--- src/rtl/rc4_phase_sequencer_if.sv ---
`default_nettype none
// ============================================================================
// Module   : rc4_phase_sequencer_if
// Brief    : Control, per-phase handshake and shared-memory port bundle.
// Revision : 1.0
// ============================================================================
interface rc4_phase_sequencer_if #(
  parameter int NUM_PHASES = 3,
  parameter int ADDR_W     = 8,
  parameter int DATA_W     = 8
);
  logic                         start_i;
  logic                         abort_i;
  logic [NUM_PHASES-1:0]        phase_enable_i;
  logic                         finish_o;
  logic                         busy_o;
  logic                         timeout_error_o;
  logic [2:0]                   active_phase_o;
  logic [NUM_PHASES-1:0]        start_phase_o;
  logic [NUM_PHASES-1:0]        finish_phase_i;
  logic [NUM_PHASES-1:0]        write_enable_phase_i;
  logic [NUM_PHASES*ADDR_W-1:0] address_phase_i;
  logic [NUM_PHASES*DATA_W-1:0] write_data_phase_i;
  logic                         write_enable_out_o;
  logic [ADDR_W-1:0]            address_out_o;
  logic [DATA_W-1:0]            write_data_out_o;

  modport slave (
    input  start_i, abort_i, phase_enable_i, finish_phase_i,
           write_enable_phase_i, address_phase_i, write_data_phase_i,
    output finish_o, busy_o, timeout_error_o, active_phase_o, start_phase_o,
           write_enable_out_o, address_out_o, write_data_out_o
  );

  modport master (
    output start_i, abort_i, phase_enable_i, finish_phase_i,
           write_enable_phase_i, address_phase_i, write_data_phase_i,
    input  finish_o, busy_o, timeout_error_o, active_phase_o, start_phase_o,
           write_enable_out_o, address_out_o, write_data_out_o
  );
endinterface
`default_nettype wire

--- src/rtl/rc4_phase_sequencer.sv ---
`default_nettype none
// ============================================================================
// Module   : rc4_phase_sequencer
// Brief    : Runs enabled sub-FSM phases in index order, muxing the shared port.
// Revision : 1.0
// ============================================================================
module rc4_phase_sequencer #(
  parameter int NUM_PHASES     = 3,
  parameter int ADDR_W         = 8,
  parameter int DATA_W         = 8,
  parameter int TIMEOUT_CYCLES = 1024
) (
  input  wire logic             clk,
  input  wire logic             reset,
  rc4_phase_sequencer_if.slave  bus
);

  localparam int c_IDX_W = (NUM_PHASES > 1) ? $clog2(NUM_PHASES) : 1;
  localparam int c_CNT_W = (TIMEOUT_CYCLES > 0) ? $clog2(TIMEOUT_CYCLES + 1) : 1;
  localparam bit c_WDOG_EN = (TIMEOUT_CYCLES != 0);
  localparam logic [c_CNT_W-1:0] c_CNT_MAX = {c_CNT_W{1'b1}};
  localparam logic [c_CNT_W-1:0] c_TO_LAST =
      (TIMEOUT_CYCLES > 0) ? c_CNT_W'(TIMEOUT_CYCLES - 1) : '0;

  localparam logic [2:0] c_S_IDLE    = 3'd0;
  localparam logic [2:0] c_S_LAUNCH  = 3'd1;
  localparam logic [2:0] c_S_WAIT    = 3'd2;
  localparam logic [2:0] c_S_ADVANCE = 3'd3;
  localparam logic [2:0] c_S_DONE    = 3'd4;
  localparam logic [2:0] c_S_ERROR   = 3'd5;

  logic [2:0]            state_q, state_d;
  logic [NUM_PHASES-1:0] mask_q,  mask_d;
  logic [c_IDX_W-1:0]    idx_q,   idx_d;
  logic [c_CNT_W-1:0]    cnt_q,   cnt_d;
  logic                  terr_q,  terr_d;

  logic [ADDR_W-1:0]     w_addr [NUM_PHASES];
  logic [DATA_W-1:0]     w_data [NUM_PHASES];
  logic [c_IDX_W:0]      w_first;
  logic [c_IDX_W:0]      w_next;
  logic                  w_fin_act;
  logic                  w_mem_en;
  logic [2:0]            w_act;
  logic [NUM_PHASES-1:0] w_start;

  // Returns {found, index} of the lowest set bit of m at position lo or above.
  function automatic logic [c_IDX_W:0] f_find(input logic [NUM_PHASES-1:0] m,
                                              input int lo);
    logic [c_IDX_W:0] r;
    r = '0;
    for (int i = NUM_PHASES - 1; i >= 0; i--) begin
      if (m[i] && (i >= lo)) r = {1'b1, c_IDX_W'(i)};
    end
    return r;
  endfunction

  generate
    for (genvar g = 0; g < NUM_PHASES; g++) begin : g_unpack
      assign w_addr[g] = bus.address_phase_i[g*ADDR_W +: ADDR_W];
      assign w_data[g] = bus.write_data_phase_i[g*DATA_W +: DATA_W];
    end
  endgenerate

  assign w_first   = f_find(bus.phase_enable_i, 0);
  assign w_next    = f_find(mask_q, int'(idx_q) + 1);
  assign w_fin_act = bus.finish_phase_i[idx_q];

  always_comb begin
    state_d = state_q;
    mask_d  = mask_q;
    idx_d   = idx_q;
    cnt_d   = cnt_q;
    terr_d  = terr_q;
    case (state_q)
      c_S_IDLE: begin
        if (bus.start_i) begin
          mask_d = bus.phase_enable_i;
          if (w_first[c_IDX_W]) begin
            idx_d   = w_first[c_IDX_W-1:0];
            state_d = c_S_LAUNCH;
          end else begin
            idx_d   = '0;
            state_d = c_S_DONE;
          end
        end
      end
      c_S_LAUNCH: state_d = c_S_WAIT;
      c_S_WAIT: begin
        if (cnt_q != c_CNT_MAX) cnt_d = cnt_q + 1'b1;
        // A finish landing on the last watchdog cycle still counts as success.
        if (w_fin_act) begin
          state_d = c_S_ADVANCE;
        end else if (c_WDOG_EN && (cnt_q == c_TO_LAST)) begin
          state_d = c_S_ERROR;
          terr_d  = 1'b1;
        end
      end
      c_S_ADVANCE: begin
        cnt_d = '0;
        if (w_next[c_IDX_W]) begin
          idx_d   = w_next[c_IDX_W-1:0];
          state_d = c_S_LAUNCH;
        end else begin
          idx_d   = '0;
          state_d = c_S_DONE;
        end
      end
      c_S_DONE: begin
        if (!bus.start_i) state_d = c_S_IDLE;
      end
      c_S_ERROR: terr_d = 1'b1;
      default:   state_d = c_S_IDLE;
    endcase

    if (bus.abort_i) begin
      state_d = c_S_IDLE;
      mask_d  = '0;
      idx_d   = '0;
      cnt_d   = '0;
      terr_d  = 1'b0;
    end
  end

  always_ff @(posedge clk) begin
    if (!reset) begin
      state_q <= c_S_IDLE;
      mask_q  <= '0;
      idx_q   <= '0;
      cnt_q   <= '0;
      terr_q  <= 1'b0;
    end else begin
      state_q <= state_d;
      mask_q  <= mask_d;
      idx_q   <= idx_d;
      cnt_q   <= cnt_d;
      terr_q  <= terr_d;
    end
  end

  always_comb begin
    w_act = '0;
    w_act[c_IDX_W-1:0] = idx_q;
  end

  // Abort suppresses a launch pulse that would otherwise fire this cycle.
  always_comb begin
    w_start = '0;
    if ((state_q == c_S_LAUNCH) && !bus.abort_i) w_start[idx_q] = 1'b1;
  end

  assign w_mem_en = (state_q == c_S_LAUNCH) || (state_q == c_S_WAIT);

  assign bus.finish_o           = (state_q == c_S_DONE);
  assign bus.busy_o             = (state_q == c_S_LAUNCH) || (state_q == c_S_WAIT) ||
                                  (state_q == c_S_ADVANCE);
  assign bus.timeout_error_o    = terr_q;
  assign bus.active_phase_o     = w_act;
  assign bus.start_phase_o      = w_start;
  assign bus.write_enable_out_o = w_mem_en & bus.write_enable_phase_i[idx_q];
  assign bus.address_out_o      = w_mem_en ? w_addr[idx_q] : '0;
  assign bus.write_data_out_o   = w_mem_en ? w_data[idx_q] : '0;

endmodule
`default_nettype wire

--- src/flat_wrapper.sv ---
// flat-port wrapper written by rule: the top's interface ports become plain ports
module rc4_phase_sequencer_flat 
#(
  parameter int NUM_PHASES     = 3,
  parameter int ADDR_W         = 8,
  parameter int DATA_W         = 8,
  parameter int TIMEOUT_CYCLES = 1024
)
  (clk, reset, bus_start_i, bus_abort_i, bus_phase_enable_i, bus_finish_phase_i, bus_write_enable_phase_i, bus_address_phase_i, bus_write_data_phase_i, bus_finish_o, bus_busy_o, bus_timeout_error_o, bus_active_phase_o, bus_start_phase_o, bus_write_enable_out_o, bus_address_out_o, bus_write_data_out_o);
  rc4_phase_sequencer_if #(.NUM_PHASES(NUM_PHASES), .ADDR_W(ADDR_W), .DATA_W(DATA_W)) bus_i ();
  input  wire logic clk;
  input  wire logic reset;
  input wire logic [$bits(bus_i.start_i)-1:0] bus_start_i;
  input wire logic [$bits(bus_i.abort_i)-1:0] bus_abort_i;
  input wire logic [$bits(bus_i.phase_enable_i)-1:0] bus_phase_enable_i;
  input wire logic [$bits(bus_i.finish_phase_i)-1:0] bus_finish_phase_i;
  input wire logic [$bits(bus_i.write_enable_phase_i)-1:0] bus_write_enable_phase_i;
  input wire logic [$bits(bus_i.address_phase_i)-1:0] bus_address_phase_i;
  input wire logic [$bits(bus_i.write_data_phase_i)-1:0] bus_write_data_phase_i;
  output wire logic [$bits(bus_i.finish_o)-1:0] bus_finish_o;
  output wire logic [$bits(bus_i.busy_o)-1:0] bus_busy_o;
  output wire logic [$bits(bus_i.timeout_error_o)-1:0] bus_timeout_error_o;
  output wire logic [$bits(bus_i.active_phase_o)-1:0] bus_active_phase_o;
  output wire logic [$bits(bus_i.start_phase_o)-1:0] bus_start_phase_o;
  output wire logic [$bits(bus_i.write_enable_out_o)-1:0] bus_write_enable_out_o;
  output wire logic [$bits(bus_i.address_out_o)-1:0] bus_address_out_o;
  output wire logic [$bits(bus_i.write_data_out_o)-1:0] bus_write_data_out_o;
  assign bus_i.start_i = bus_start_i;
  assign bus_i.abort_i = bus_abort_i;
  assign bus_i.phase_enable_i = bus_phase_enable_i;
  assign bus_i.finish_phase_i = bus_finish_phase_i;
  assign bus_i.write_enable_phase_i = bus_write_enable_phase_i;
  assign bus_i.address_phase_i = bus_address_phase_i;
  assign bus_i.write_data_phase_i = bus_write_data_phase_i;
  assign bus_finish_o = bus_i.finish_o;
  assign bus_busy_o = bus_i.busy_o;
  assign bus_timeout_error_o = bus_i.timeout_error_o;
  assign bus_active_phase_o = bus_i.active_phase_o;
  assign bus_start_phase_o = bus_i.start_phase_o;
  assign bus_write_enable_out_o = bus_i.write_enable_out_o;
  assign bus_address_out_o = bus_i.address_out_o;
  assign bus_write_data_out_o = bus_i.write_data_out_o;
  rc4_phase_sequencer #(.NUM_PHASES(NUM_PHASES), .ADDR_W(ADDR_W), .DATA_W(DATA_W), .TIMEOUT_CYCLES(TIMEOUT_CYCLES)) u_core (.clk(clk), .reset(reset), .bus(bus_i));
endmodule
--- config.mk ---
export PLATFORM = ihp-sg13g2
export DESIGN_NAME = rc4_phase_sequencer_flat
export DESIGN_NICKNAME = d
export VERILOG_FILES = /design/src/rtl/rc4_phase_sequencer_if.sv /design/src/rtl/rc4_phase_sequencer.sv /design/src/flat_wrapper.sv
export SDC_FILE = /design/constraint.sdc
export NUM_CORES = 1
export LEC_CHECK = 0
export BUFFER_PORTS_ARGS = -buffer_cell sg13g2_buf_2
export CAP_MARGIN = 20
export CORE_MARGIN = 20
export CORE_UTILIZATION = 30
export DETAILED_ROUTE_END_ITERATION = 8
export MAX_ROUTING_LAYER = Metal4
export PLACE_DENSITY = 0.53
export SYNTH_ARGS = -nofsm -noshare
export SYNTH_HDL_FRONTEND = slang
export SYNTH_SLANG_ARGS = --single-unit
--- constraint.sdc ---
create_clock -name clk -period 1.7 [get_ports clk]
set_input_delay 0.17 -clock clk [delete_from_list [all_inputs] [get_ports clk]]
set_output_delay 0.17 -clock clk [all_outputs]
set_load 0.005 [all_outputs]
--- ihp-sg13g2_excerpts/config.mk ---
# Some lines of ihp-sg13g2/config.mk
# A value set with ?= is a default, which the design's own settings replace.
export DONT_USE_CELLS += \
sg13g2_lgcp_1 \
sg13g2_sighold \
sg13g2_slgcp_1 \
sg13g2_dfrbp_2
export CORE_MARGIN ?= 17.5
export PLACE_DENSITY ?= 0.65
export MIN_ROUTING_LAYER    ?= Metal2
export MAX_ROUTING_LAYER    ?= Metal5
--- ihp-sg13g2_excerpts/tech.lef ---
# Some lines of ihp-sg13g2/lef/sg13g2_tech.lef
LAYER Metal2
  TYPE ROUTING ;
  DIRECTION VERTICAL ;
  PITCH 0.48 ;
  WIDTH 0.20 ;
END Metal2
LAYER Metal3
  TYPE ROUTING ;
  DIRECTION HORIZONTAL ;
  PITCH 0.42 ;
  WIDTH 0.20 ;
END Metal3
LAYER Metal4
  TYPE ROUTING ;
  DIRECTION VERTICAL ;
  PITCH 0.48 ;
  WIDTH 0.20 ;
END Metal4
LAYER Metal5
  TYPE ROUTING ;
  DIRECTION HORIZONTAL ;
  PITCH 0.42 ;
  WIDTH 0.20 ;
END Metal5
# Some lines of ihp-sg13g2/lef/sg13g2_stdcell.lef
SITE CoreSite
  CLASS CORE ;
  SIZE 0.48 BY 3.78 ;
END CoreSite
--- ihp-sg13g2_excerpts/setRC.tcl ---
# Some lines of ihp-sg13g2/setRC.tcl
# kohm/um and pF/um, for estimates until the routed wires are extracted.
set_layer_rc -layer Metal2 -resistance 2.53519E-03 -capacitance 1.69121E-04
set_layer_rc -layer Metal3 -resistance 1.54329E-03 -capacitance 1.82832E-04
set_layer_rc -layer Metal4 -resistance 6.31424E-04 -capacitance 1.66454E-04
set_layer_rc -layer Metal5 -resistance 6.84051E-04 -capacitance 8.57431E-05
set_wire_rc -signal -resistance 2.07259E-03 -capacitance 1.73072E-04
set_wire_rc -clock -resistance 2.48603E-03 -capacitance 1.44812E-04
--- ihp-sg13g2_excerpts/cells.lib ---
/* Excerpt of the cell library that the flow read, with its values unchanged. Cells: for some kinds
   of gate, the type with the most total area after synthesis of run 1. It also covers part of the
   worst setup path after synthesis of run 1. Delay tables are given for some arcs of that path, cut
   to the rows and columns near its slews and loads. Of an arc's conditions, only those that set its
   delay on the path are kept. Further tables are examples, with their first few index points only.
   Other cells, attributes and tables are omitted. */
/* ihp-sg13g2/lib/sg13g2_stdcell_typ_1p20V_25C.lib */
library (sg13g2_stdcell_typ_1p20V_25C) {
  delay_model : table_lookup;
  capacitive_load_unit (1,pf);
  leakage_power_unit : "1pW";
  time_unit : "1ns";
  voltage_unit : "1V";
  nom_temperature : 25;
  nom_voltage : 1.2;
  operating_conditions (sg13g2_stdcell_typ_1p20V_25C) {
    process : 1;
    temperature : 25;
    voltage : 1.2;
  }
  power_lut_template (POWER_7x7ds1) {
    variable_1 : input_transition_time;
    variable_2 : total_output_net_capacitance;
  }
  lu_table_template (TIMING_DELAY_7x7ds1) {
    variable_1 : input_net_transition;
    variable_2 : total_output_net_capacitance;
  }
  power_lut_template (passive_POWER_7x1ds1) {
    variable_1 : input_transition_time;
  }
  cell (sg13g2_a22oi_1) {
    area : 10.8486;
    cell_leakage_power : 138.865;
    pin (Y) {
      direction : "output";
      function : "!((A1*A2)+(B1*B2))";
      max_capacitance : 0.3;
    }
    pin (A1) {
      direction : "input";
      capacitance : 0.00310361;
    }
    pin (A2) {
      direction : "input";
      capacitance : 0.00309569;
    }
    pin (B1) {
      direction : "input";
      capacitance : 0.00303787;
    }
    pin (B2) {
      direction : "input";
      capacitance : 0.00301539;
    }
  }
  cell (sg13g2_and3_1) {
    area : 12.7008;
    pin (X) {
      direction : "output";
      function : "(A*B*C)";
      max_capacitance : 0.3;
      timing () {
        related_pin : "C";
        timing_sense : positive_unate;
        timing_type : combinational;
        cell_rise (TIMING_DELAY_7x7ds1) {
          index_1 ("0.0966, 0.174, 0.3294");
          index_2 ("0.001, 0.0234, 0.039");
          values ( \
            "0.132, 0.208011, 0.252019", \
            "0.152779, 0.230248, 0.274508", \
            "0.18448, 0.264937, 0.309197" \
          );
        }
      }
    }
    pin (A) {
      direction : "input";
      capacitance : 0.00253572;
    }
    pin (B) {
      direction : "input";
      capacitance : 0.00251441;
    }
    pin (C) {
      direction : "input";
      capacitance : 0.00252248;
    }
  }
  cell (sg13g2_dfrbpq_1) {
    area : 48.9888;
    cell_leakage_power : 510.516;
    pin (Q) {
      direction : "output";
      function : "IQ";
      max_capacitance : 0.3;
      timing () {
        related_pin : "CLK";
        timing_sense : non_unate;
        timing_type : rising_edge;
        cell_rise (TIMING_DELAY_7x7ds1) {
          index_1 ("0.0186, 0.0966");
          index_2 ("0.001, 0.0234");
          values ( \
            "0.156312, 0.221556", \
            "0.193883, 0.259702" \
          );
        }
      }
    }
    pin (CLK) {
      direction : "input";
      capacitance : 0.00276968;
      internal_power () {
        rise_power (passive_POWER_7x1ds1) {
          index_1 ("0.0186, 0.0966, 0.174");
          values ( \
            "0.0110468, 0.0106605, 0.0106869" \
          );
        }
      }
    }
    pin (D) {
      direction : "input";
      capacitance : 0.00141962;
    }
    pin (RESET_B) {
      direction : "input";
      capacitance : 0.00508666;
    }
    ff (IQ,IQN) {
      clear : "RESET_B'";
      clocked_on : "CLK";
      next_state : "D";
    }
  }
  cell (sg13g2_mux2_1) {
    area : 18.144;
    cell_leakage_power : 246.339;
    pin (X) {
      direction : "output";
      function : "(!S*A0)+(S*A1)";
      max_capacitance : 0.3;
      timing () {
        related_pin : "S";
        timing_sense : negative_unate;
        timing_type : combinational;
        when : "(A0 * !A1)";
        cell_fall (TIMING_DELAY_7x7ds1) {
          index_1 ("0.0186, 0.0966, 0.174");
          index_2 ("0.001, 0.0234");
          values ( \
            "0.138607, 0.204684", \
            "0.171992, 0.237997", \
            "0.193266, 0.259153" \
          );
        }
      }
      internal_power () {
        related_pin : "S";
        rise_power (POWER_7x7ds1) {
          index_1 ("0.0186, 0.0966, 0.174");
          index_2 ("0.001, 0.0234");
          values ( \
            "0.00907677, 0.00945737", \
            "0.00898543, 0.00934673", \
            "0.00895423, 0.00924473" \
          );
        }
      }
    }
    pin (A0) {
      direction : "input";
      capacitance : 0.00278055;
    }
    pin (A1) {
      direction : "input";
      capacitance : 0.00288461;
    }
    pin (S) {
      direction : "input";
      capacitance : 0.00505031;
    }
  }
  cell (sg13g2_nand3_1) {
    area : 9.072;
    pin (Y) {
      direction : "output";
      function : "!(A*B*C)";
      max_capacitance : 0.3;
      timing () {
        related_pin : "A";
        timing_sense : negative_unate;
        timing_type : combinational;
        cell_fall (TIMING_DELAY_7x7ds1) {
          index_1 ("0.0186, 0.0966");
          index_2 ("0.001, 0.0234");
          values ( \
            "0.0439296, 0.180243", \
            "0.0694206, 0.217081" \
          );
        }
      }
    }
    pin (A) {
      direction : "input";
      capacitance : 0.00287977;
    }
    pin (B) {
      direction : "input";
      capacitance : 0.00300949;
    }
    pin (C) {
      direction : "input";
      capacitance : 0.00297917;
    }
  }
  cell (sg13g2_nor2_1) {
    area : 7.2576;
    cell_leakage_power : 82.9235;
    pin (Y) {
      direction : "output";
      function : "!(A+B)";
      max_capacitance : 0.3;
    }
    pin (A) {
      direction : "input";
      capacitance : 0.00304068;
    }
    pin (B) {
      direction : "input";
      capacitance : 0.00291906;
    }
  }
  cell (sg13g2_nor2b_1) {
    area : 9.072;
    pin (Y) {
      direction : "output";
      function : "!(A+!B_N)";
      max_capacitance : 0.3;
      timing () {
        related_pin : "B_N";
        timing_sense : positive_unate;
        timing_type : combinational;
        cell_fall (TIMING_DELAY_7x7ds1) {
          index_1 ("0.0186, 0.0966");
          index_2 ("0.001, 0.0234");
          values ( \
            "0.0589287, 0.112919", \
            "0.0923238, 0.147495" \
          );
        }
      }
    }
    pin (A) {
      direction : "input";
      capacitance : 0.00292348;
    }
    pin (B_N) {
      direction : "input";
      capacitance : 0.00226593;
    }
  }
}
======== After elaboration in Yosys (flattened, before gate mapping) ========
Cells that the tools add are included.
cells by class
  add/sub/neg operators ................... 2
  magnitude comparators ................... 6
  equality and inequality tests ........... 13
  muxes and demuxes ....................... 37
  bitwise gates (word level) .............. 4
  reductions and logical operators ........ 18
operator list
  cell                   number
  $mux 8                 6
  $mux 3                 13
  $bmux 8 s2             2
  $ge 1x32->1 const A    1
  $ge 2x32->1 const A    1
  $ge 3x32->1 const A    1
  $pmux 11 s2            1
  $pmux 3 s6             1
  $add 11x1->11 const B  1
  $eq 11x10->1 const B   1
  $mux 11                1
  $ne 11x11->1 const B   1
  $eq 3x2->1 const B     2
  $eq 3x3->1 const B     2
  $mux 2                 3
  $ne 2x2->1 const B     3
  $reduce_and 2->1       3
  $reduce_bool 2->1      3
  $logic_and 1x1->1      5
  $mux 1                 5
  $bmux 1 s2             2
  $ne 2x1->1 const B     2
  $pmux 2 s2             1
  $reduce_and 4->1       1
  16 further kinds       18
storage, ports and cells
  register bits after elaboration ......... 20
  input port bits ......................... 61
  output and inout port bits .............. 26
  word-level logic and storage cells ...... 85

======== Longest topological paths before layout ========
Gate-level depths: netlist of run 1.
  depth after elaboration ................. 8
  depth in mapped cells ................... 7
  mapped depth without buffers ............ 5

======== Worst setup path before layout of run 1 ========
OpenSTA, ideal clock, no wires.
  path kind ............................... register to register
  start point ............................. register u_core.cnt_q[0]
  end point ............................... register u_core.cnt_q[7]
  library setup time ...................... 0.121 ns
  arrival time ............................ 0.931 ns
  required time ........................... 1.579 ns
  path slack .............................. 0.648 ns
  cell stages (with the launch flop) ...... 6
  path buffers ............................ 0
  period minus slack after synthesis ...... 1.052 ns
  path through ............................ dfrbpq_1 > nand3_1 > nor3_2 > and3_1 > mux2_1 > nor2b_1
on the way
  cells in the longest elaborated chain, start to end .. 3
  elaborated cells on any way between the ends .. 6
  those cells by class .................... add/sub: 1; eq/ne: 2; mux: 2; reduce/logical: 1
RTL lines
  what                                             RTL line                    RTL
  start, declared                                  rc4_phase_sequencer.sv:35   logic [c_CNT_W-1:0] cnt_q, cnt_d;
  start signal, assigned                           rc4_phase_sequencer.sv:136  cnt_q <= cnt_d;
  $add 11x1->11 or $ne 11x11->1 (tied branches)    rc4_phase_sequencer.sv:90   if (cnt_q != c_CNT_MAX) cnt_d = cnt_q + 1'b1;
  $mux 11 or $ne 2x1->1 (tied branches)            n/a
  $pmux 11 s2 or $reduce_and 2->1 (tied branches)  n/a
Parallel ways exist; a longest one is shown, timed or not. The select of a mux whose other input is x is not followed.
A chain may end at the register's enable or synchronous reset.

======== Worst setup path in the final report of run 1 ========
  start point ............................. register u_core.state_q[1]
  end point ............................... output bus_write_data_out_o[6]
on the way
  cells in the longest elaborated chain, start to end .. 3
  elaborated cells on any way between the ends .. 4
  those cells by class .................... eq/ne: 2; mux: 1; reduce/logical: 1
RTL lines
  what                                      RTL line                    RTL
  start, declared                           rc4_phase_sequencer.sv:32   logic [2:0] state_q, state_d;
  start signal, assigned                    rc4_phase_sequencer.sv:127  state_q <= c_S_IDLE;
  start signal, assigned                    rc4_phase_sequencer.sv:133  state_q <= state_d;
  $eq 3x1->1 or $eq 3x2->1 (tied branches)  rc4_phase_sequencer.sv:152  assign w_mem_en = (state_q == c_S_LAUNCH) || (state_q == c_S_WAIT);
  $logic_or 1x1->1 (*)                      rc4_phase_sequencer.sv:152
  $mux 8 (*)                                rc4_phase_sequencer.sv:162  assign bus.write_data_out_o = w_mem_en ? w_data[idx_q] : '0;
  end, declared                             flat_wrapper.sv:27          output wire logic [$bits(bus_i.write_data_out_o)-1:0] bus_write_data_out_o;
Every way passes the cells marked *; elsewhere a longest branch is shown, timed or not.

======== Use of the excerpt's cells after synthesis of run 1 ========
cells by type
  library cell      number  area of all instances (µm²)
  dfrbpq_1          19      930.8
  mux2_1            23      417.3
  nor2_1            37      268.5
  a22oi_1           18      195.3
  nor2b_1           9       81.6
  nand3_1           4       36.3
  and3_1            2       25.4
  other types (22)  98      881.8
  all cells         210     2837.0

======== Slew, load and delay along the worst setup path after synthesis of run 1 ========
OpenSTA, ideal clock, no wires.
start of the path
  path kind ............................... register to register
  launch clock arrival .................... 0.0000 ns
arc by arc
  library cell  timing arc  edges       slew at the input (ns)  fanout  output load (pF)  cell delay (ns)
  dfrbpq_1      CLK->Q      rise->rise  0.0000                  6       0.0178            0.1961
  nand3_1       A->Y        rise->fall  0.0815                  5       0.0206            0.1917
  nor3_2        A->Y        fall->rise  0.1920                  4       0.0109            0.1588
  and3_1        C->X        rise->rise  0.1146                  2       0.0082            0.1613
  mux2_1        S->X        rise->fall  0.0526                  1       0.0022            0.1568
  nor2b_1       B_N->Y      fall->fall  0.0335                  1       0.0014            0.0664
end of the path
  arrival time ............................ 0.9310 ns
  required time ........................... 1.5795 ns
  path slack .............................. 0.6484 ns

==> results of run 1 <==
## placed cells by master (no fill, tap or decap)
cell	n
and3_1	2
mux2_1	23
nand4_1	2
nor4_2	1
nor3_1	7
buf_2	85
or4_1	2
xor2_1	2
dfrbpq_1	19
buf_4	5
xnor2_1	1
nor2b_1	9
tiehi	19
nor4_1	4
nor2_2	1
tielo	1
a21oi_1	11
or2_1	5
a221oi_1	3
nand2b_1	4
a22oi_1	18
nand3b_1	1
buf_1	13
and2_1	2
nor3_2	1
o21ai_1	12
nand3_1	4
nor2_1	37
inv_1	14
nand2_1	11
## sequential cells by signal, summed over array words and instances (netlist names)
name / flops
u_core.idx_q: 2
u_core.cnt_q: 11
u_core.state_q: 3
u_core.bus.timeout_error_o: 1
u_core.mask_q: 2
## power by group through the flow
stage	clock network, uW	logic [uW]	registers (uW)
after floorplan	0	101	622
after global placement	0	178	625
after detailed placement	0	178	625
after CTS	218	179	617
after global routing	233	195	618
final	208	179	617
## worst paths after layout
path                                                  end  cells past startpoint
hold / removal             u_core.state_q[0]$_SDFFE_PP0P_                      3
setup reg to reg           u_core.state_q[2]$_SDFFE_PP0P_                      5
setup / recovery                  bus_write_data_out_o[6]                      6
hold reg to reg   u_core.bus.timeout_error_o$_SDFFE_PP0P_                      2
## metal layers
metal / track usage [%] / vias to the layer above / part of all wire (%) / routed length (um)
Metal2: 15.9 / 780 / 63 / 4880
Metal3: 7.41 / 8 / 36 / 2850
Metal5: - / - / 0 / 0
Metal1: - / 946 / - / -
Metal4: 0 / 0 / 0.94 / 73
## logic make-up (layout without fill, tap and decap cells)
group	Yosys count	after routing	synth area share, %
buffers and inverters	26	117	6.08
and+or+nand+nor	93	93	28.6
AOI/OAI and AO/OA	44	44	15.8
muxes	23	23	14.7
xor gates and xnor gates	3	3	1.53
other	2	20	0.512
DFF	19	19	32.8
## area by class of cell
cell class | count | area, um2
sequential | 19 | 931
timing repair buffer | 98 | 865
inverter | 13 | 70.8
fill | 608 | 5350
clock buffer | 5 | 72.6
tie | 20 | 145
multi-input combinational | 163 | 1720
clock inverter | 1 | 5.44
## metrics by stage
stage          utilization, %  total power (uW)
6_report                 41.6              1000
3_5_place_dp             40.7               803
5_1_grt                  41.6              1050
2_1_floorplan               -               722
4_1_cts                  41.6              1010
3_3_place_gp             40.7               803
## critical path, stage by stage, from the launching register on
cell and delay [ns]:
dfrbpq_1 0.20, buf_1 0.16, nor2b_1 0.10, o21ai_1 0.20, buf_1 0.22, nor2_1 0.08, buf_2 0.09
==> impl_metrics.json, run 1 <==
{
  "num_tap_cells": 0,
  "netlist_instances": 210,
  "slew_headroom_pct": 89.6,
  "p_comb_share_pct": 17.8,
  "die_area_um2": 18800,
  "tightest_slew_ns": 0.261,
  "wl_per_cell_um": 24.5,
  "placedCellCount": 313,
  "wl_um": 7800,
  "clk_pin_slew_ns": 0.04,
  "dr.first_iter.drc_count": 48,
  "min-delay-start": "reset",
  "track_usage_pct": 7.73,
  "cts_htree_levels": 2,
  "grt_pass1_vias": 1725,
  "rsz0062_at_grt": "false",
  "cts.path.max_buffers": 2,
  "area_growth_pct": 34.3,
  "viasPerCell": 5.44,
  "setup_viol": 0,
  "leakagePower_uw": 0.346,
  "grt_max_degree": 9,
  "synth.top_cell.area_share_pct": 32.8,
  "cts_sinks": 19,
  "ios": 87,
  "ff2ff_setup_slack_ns": 0.51,
  "diodes": 0,
  "placementRows": 25,
  "setup-tns-final_ns": 0,
  "pwr-share-seq_pct": 61.5,
  "die_x_um": 137,
  "root_buffer": "buf_4",
  "core_area_um2": 9160,
  "final_nets": 381,
  "cts_setup_buffers": 0,
  "synth_common_cells": "nor2_1 (37), mux2_1 (23), dfrbpq_1 (19)",
  "placedInstanceArea_um2": 3730,
  "p_sw_share_pct": 18.2,
  "ys_ff_latch": 19,
  "final_max_slew_viol_count": 0,
  "layout-drive-gt1-share_pct": 29.2,
  "p_int_uw": 821,
  "firstDrtPassIters": 4,
  "synth_area_leaders": "dfrbpq_1 (33%), mux2_1 (15%), nor2_1 (9.5%)",
  "syn_area_um2": 2840,
  "fin_ws_ns": 0.292,
  "hold_class": "in -> reg",
  "drv_fanout": 0,
  "synth.most_common_cell": "nor2_1",
  "p_switching_uw": 183,
  "critical_path_required_ns": 1.53,
  "cts-resized-gates": 0,
  "postCtsHoldBufs": 0,
  "synth_flop_cell": "dfrbpq_1",
  "insertion_delay_ns": 0.19,
  "yosysUniqueCellTypes": 29,
  "fin_crit_sh_pct": 82.8,
  "peakVddDrop_uv": 3480,
  "cts_made_buffers": 5,
  "post-route-min-period_ns": 1.41,
  "chipHeight_um": 137,
  "grt_pass1_wl_um": 11500,
  "critPathKind": "reg -> out",
  "stdcell_area_um2": 3810,
  "hpwl_um": 6730,
  "outcome": "completed",
  "yosysTopAreaCell": "dfrbpq_1",
  "drv_cap": 0,
  "arrival_ns": 1.24,
  "finalClockSkew_ns": 0.00204,
  "power_density_nw_per_um2": 264,
  "initial_utilization_pct": 31.0,
  "hold_ws_ns": 0.180,
  "critPathCaptureType": "output port",
  "reg2reg_from": "u_core.cnt_q[0]$_SDFFE_PP0P_",
  "antenna_found_initial": 0,
  "place_congestion": 0.645,
  "routed-via-count": 1734,
  "fin_cells": 319,
  "numPortBuffers": 85,
  "drc_errors": 0,
  "ys_seq_area_share_pct": 32.8,
  "crit_path_start_kind": "flop",
  "cp-startpoint": "u_core.state_q[1]$_SDFFE_PP0P_",
  "dp_slack_ns": 0.503,
  "final_hold_viol_count": 0,
  "grt.overflow.total": 0,
  "ant_nets": 0,
  "cts_tree": "built",
  "timing.fmax_mhz": 710,
  "pwr-share-clk_pct": 20.7,
  "avgSynthCellArea_um2": 13.5,
  "synth-warning-count": 1,
  "crit_fanout": 8
}
No activity file was read; power rests on OpenSTA's default activity.
==> run 2: changes to the inputs <==
Clock period 1.7 ns to 1.4 ns, I/O delays scaled along.
==> impl_metrics.json, run 2 (same netlist as run 1, synthesis figures left out) <==
{
  "critPathKind": "reg -> out",
  "layout-drive-gt1-share_pct": 29.6,
  "placementRows": 25,
  "hold_ws_ns": 0.166,
  "crit_path_start_kind": "flop",
  "die_x_um": 137,
  "timing.fmax_mhz": 775,
  "outcome": "completed",
  "dp_slack_ns": 0.204,
  "grt_pass1_vias": 1792,
  "rsz0062_at_grt": "true",
  "final_common_cell": "buf_2",
  "place_congestion": 0.645,
  "reg2reg_from": "u_core.cnt_q[0]$_SDFFE_PP0P_",
  "initial_utilization_pct": 31.0,
  "leakagePower_uw": 0.344,
  "crit_chain": "inv_2, nor2_2, buf_1, a22oi_1, nor2_1, buf_2",
  "core_area_um2": 9160,
  "grt_pass1_wl_um": 11800,
  "diodes": 0,
  "grt.overflow.total": 0,
  "fin_crit_sh_pct": 92.2,
  "largest_reg_flops": 11,
  "drv_fanout": 0,
  "cts_sinks": 19,
  "cpPeakStageDelay_ns": 0.28,
  "cts_tree": "built",
  "cts.path.max_buffers": 2,
  "critical_path_required_ns": 1.26,
  "num_tap_cells": 0,
  "cts_made_buffers": 5,
  "slowest_stage": "dfrbpq_1",
  "grt_max_degree": 9,
  "hold_class": "in -> reg",
  "drc_errors": 0,
  "firstDrtPassIters": 4,
  "arrival_ns": 1.15,
  "antenna_found_initial": 0,
  "insertion_delay_ns": 0.19,
  "numPortBuffers": 85,
  "final_max_slew_viol_count": 0,
  "crit_fanout": 8,
  "ios": 87,
  "die_area_um2": 18800,
  "chipHeight_um": 137,
  "drv_cap": 0,
  "fin_ws_ns": 0.109,
  "clk_pin_slew_ns": 0.04,
  "final_cell_mix": "buf_2 (85), nor2_1 (37), mux2_1 (23), dfrbpq_1 (19), tiehi (19)",
  "critPathCaptureType": "output port",
  "routed-via-count": 1747,
  "top_regs": "u_core.cnt_q (11), u_core.state_q (3)",
  "final_hold_viol_count": 0,
  "final_nets": 383,
  "regMostFlops": "u_core.cnt_q",
  "tightest_slew_ns": 0.254,
  "peakVddDrop_uv": 2150,
  "slew_headroom_pct": 89.9,
  "power_density_nw_per_um2": 319,
  "post-route-min-period_ns": 1.29,
  "hpwl_um": 6690,
  "dr.first_iter.drc_count": 91,
  "viasPerCell": 5.44,
  "root_buffer": "buf_4",
  "cp-startpoint": "u_core.idx_q[1]$_SDFFE_PP0P_",
  "area_growth_pct": 35.0,
  "wl_um": 7840,
  "num-fill-cells": 614,
  "finalClockSkew_ns": 0.00235,
  "ant_nets": 0,
  "cts_htree_levels": 2,
  "setup_viol": 0,
  "min-delay-start": "reset",
  "track_usage_pct": 7.83,
  "wl_per_cell_um": 24.4
}
-- run 2: changes by cell type in the layout (fill, tap and decap cells not counted) --
cell | before | now
nor2b_2 | 0 | 1
buf_1 | 13 | 15
nor2b_1 | 9 | 8
inv_1 | 14 | 13
inv_2 | 0 | 1
-- run 2: area by class of cell --
| type | count | area, um2 | area share, % |
|---|---|---|---|
| Tie cell | 20 | 145 | 3.79 |
| Inverter | 13 | 72.6 | 1.89 |
| Clock inverter | 1 | 5.44 | 0.142 |
| Clock buffer | 5 | 72.6 | 1.89 |
| Sequential cell | 19 | 931 | 24.3 |
| Multi-Input combinational cell | 163 | 1720 | 45.0 |
| Timing Repair Buffer | 100 | 880 | 23.0 |
-- run 2: path summary, 6_finish.rpt --
kind	endpoint	slack, ns	cells past startpoint
min	u_core.state_q[0]$_SDFFE_PP0P_	0.17	3
max	bus_address_out_o[3]	0.11	6
min reg2reg	u_core.bus.timeout_error_o$_SDFFE_PP0P_	0.30	2
max reg2reg	u_core.state_q[2]$_SDFFE_PP0P_	0.18	5
-- run 2: report_power, final --
group,switching (uW),internal [uW]
clock network,121,133
registers,7.62,743
logic,94.5,122
total,223,998
-- run 2: critical path: cells and delay by family, from the launching register on --
kind / cells / cell delay, ns
flip-flops: 1 / 0.28
AO/OA/AOI/OAI: 1 / 0.12
buffers and inverters: 3 / 0.39
AND/OR/NAND/NOR: 2 / 0.17
-- run 2: repair_timing --
item,CTS,global route
hold buffers,0,0
resized for setup,0,2
setup buffers,0,2
endpoints found under the setup margin,0,16
-- run 2: metrics by stage --
stage                     util, %  instances  cell area [um2]  power [uW]  TNS (ns)
final                        41.8        321             3830        1220         0
after global routing         41.8        321             3830        1280   -0.0995
after global placement       40.7        313             3730         974         0
after detailed placement     40.7        313             3730         974         0
after floorplan                 -        228             2970         877         0
after CTS                    41.6        319             3810        1230         0
-- run 2: routing by layer --
metal / vias to the layer above / global-route usage [%] / routed length [um]
Metal5: - / - / 0
Metal1: 951 / - / -
Metal2: 778 / 16.3 / 4900
Metal3: 18 / 7.34 / 2840
Metal4: 0 / 0 / 93
==> run 3: changes to the inputs <==
Settings changed: CELL_PAD_IN_SITES_DETAIL_PLACEMENT set to 0, CELL_PAD_IN_SITES_GLOBAL_PLACEMENT set to 2, CORE_UTILIZATION 30 to 27, PLACE_DENSITY 0.53 to 0.78.
Clock period 1.4 ns to 1.3 ns, I/O delays scaled along.
==> impl_metrics.json, run 3 (same netlist as run 1, synthesis figures left out) <==
{
  "critPathCaptureType": "output port",
  "leakagePower_uw": 0.394,
  "clk_pin_slew_ns": 0.04,
  "peakVddDrop_uv": 3880,
  "final_cell_mix": "buf_2 (93), nor2_1 (37), mux2_1 (23), tiehi (19)",
  "final_nets": 390,
  "crit_path_start_kind": "flop",
  "cts.path.max_buffers": 2,
  "route.metal3.wl_um": 3020,
  "insertion_delay_ns": 0.19,
  "area_growth_pct": 37.5,
  "timing.fmax_mhz": 849,
  "reg2reg_from": "u_core.cnt_q[0]$_SDFFE_PP0P_",
  "grt_pass1_wl_um": 12100,
  "placementRows": 26,
  "viasPerCell": 5.40,
  "cp_common_cell": "buf_2",
  "num-fill-cells": 695,
  "cts_htree_levels": 2,
  "grt_pass1_vias": 1843,
  "dr.first_iter.drc_count": 59,
  "cp-startpoint": "u_core.idx_q[0]$_SDFFE_PP0P_",
  "crit_chain": "buf_4, nor2_2, buf_2, a22oi_1, nor2_1, buf_2",
  "core_area_um2": 10000,
  "cts_sinks": 19,
  "regMostFlops": "u_core.cnt_q",
  "antenna_found_initial": 0,
  "cpPeakStageDelay_ns": 0.27,
  "dr.max_layer_used": "Metal4",
  "wl_um": 8130,
  "rsz0062_at_grt": "false",
  "min-delay-start": "reset",
  "diodes": 0,
  "ios": 87,
  "drv_fanout": 0,
  "arrival_ns": 1.05,
  "crit_fanout": 8,
  "place_congestion": 0.586,
  "layout-drive-gt1-share_pct": 31.7,
  "hpwl_um": 6950,
  "drc_errors": 0,
  "die_x_um": 143,
  "setup_viol": 0,
  "tightest_slew_ns": 0.233,
  "setup-tns-final_ns": 0,
  "chipHeight_um": 143,
  "outcome": "completed",
  "track_usage_pct": 7.66,
  "top_regs": "u_core.cnt_q (11), u_core.state_q (3)",
  "slew_headroom_pct": 90.7,
  "die_area_um2": 20300,
  "hold_class": "in -> reg",
  "postCtsHoldBufs": 0,
  "drv_cap": 0,
  "grt_max_degree": 9,
  "wl_per_cell_um": 24.8,
  "ant_nets": 0,
  "firstDrtPassIters": 4,
  "initial_utilization_pct": 28.2,
  "fin_crit_sh_pct": 90.6,
  "final_common_cell": "buf_2",
  "wl_metal4_um": 67,
  "fin_total_pwr_uw": 1320,
  "cts_tree": "built",
  "routed-via-count": 1770,
  "metal2_length_um": 5040,
  "grt.overflow.total": 0,
  "final_max_slew_viol_count": 0,
  "critical_path_required_ns": 1.17,
  "largest_reg_flops": 11,
  "num_tap_cells": 0,
  "power_density_nw_per_um2": 339,
  "critPathKind": "reg -> out",
  "post-route-min-period_ns": 1.18,
  "final_hold_viol_count": 0,
  "cts_made_buffers": 5,
  "slowest_stage": "dfrbpq_1",
  "numPortBuffers": 85,
  "root_buffer": "buf_4",
  "finalClockSkew_ns": 0.00285
}
## run 3: changes by cell type in the layout (fill, tap and decap cells not counted), sizes merged
cell,before,now
buf,105,112
## run 3: worst max-delay path: cells and delay by family (launching register included)
| family | cells | cell delay [ns] |
|---|---|---|
| buffers and inverters | 3 | 0.38 |
| DFF | 1 | 0.27 |
| and+or+nand+nor | 2 | 0.10 |
| AOI/OAI and AO/OA | 1 | 0.10 |
## run 3: final timing paths
| check | cells after the start | end | slack [ns] |
|---|---|---|---|
| setup reg to reg | 5 | u_core.cnt_q[8]$_SDFFE_PP0P_ | 0.13 |
| hold reg to reg | 2 | u_core.bus.timeout_error_o$_SDFFE_PP0P_ | 0.30 |
| setup / recovery | 6 | bus_write_data_out_o[0] | 0.12 |
| hold / removal | 3 | u_core.state_q[0]$_SDFFE_PP0P_ | 0.14 |
## run 3: layout make-up
cell class | count | area (um2) | share of cell area, %
multi-input cells | 163 | 1720 | 44.1
inverters | 13 | 72.6 | 1.86
repair buffers | 107 | 953 | 24.4
flip-flops and latches | 19 | 933 | 23.9
clock buffers | 5 | 72.6 | 1.86
clock inverters | 1 | 5.44 | 0.140
tie cells | 20 | 145 | 3.72
## run 3: stage by stage
step                instance area [um2]  utilization [%]  instances  hold WS, ns  setup slack [ns]
floorplan                          2970                -        228        0.248             0.248
global placement                   3780             37.6        319        0.285             0.106
detailed placement                 3780             37.6        319        0.291             0.144
CTS                                3870             38.6        327        0.137           0.00101
global route                       3900             38.8        328        0.139            0.0133
finish                             3900             38.8        328        0.140             0.123
## run 3: power breakdown
part,internal (uW),switching [uW],total [uW]
clock network,143,128,272
logic,137,105,243
registers,801,8.30,809
total,1080,242,1320
## run 3: per-layer routing
layer	GRT usage, %	up-vias
Metal1	-	964
Metal5	-	-
Metal3	7.53	12
Metal2	15.5	794
Metal4	0	0
## run 3: repair_timing
item                                    CTS  global route
endpoints found under the setup margin   17            20
pin swaps                                 1             1
gates resized for setup                   1             8
setup buffers                             2             1
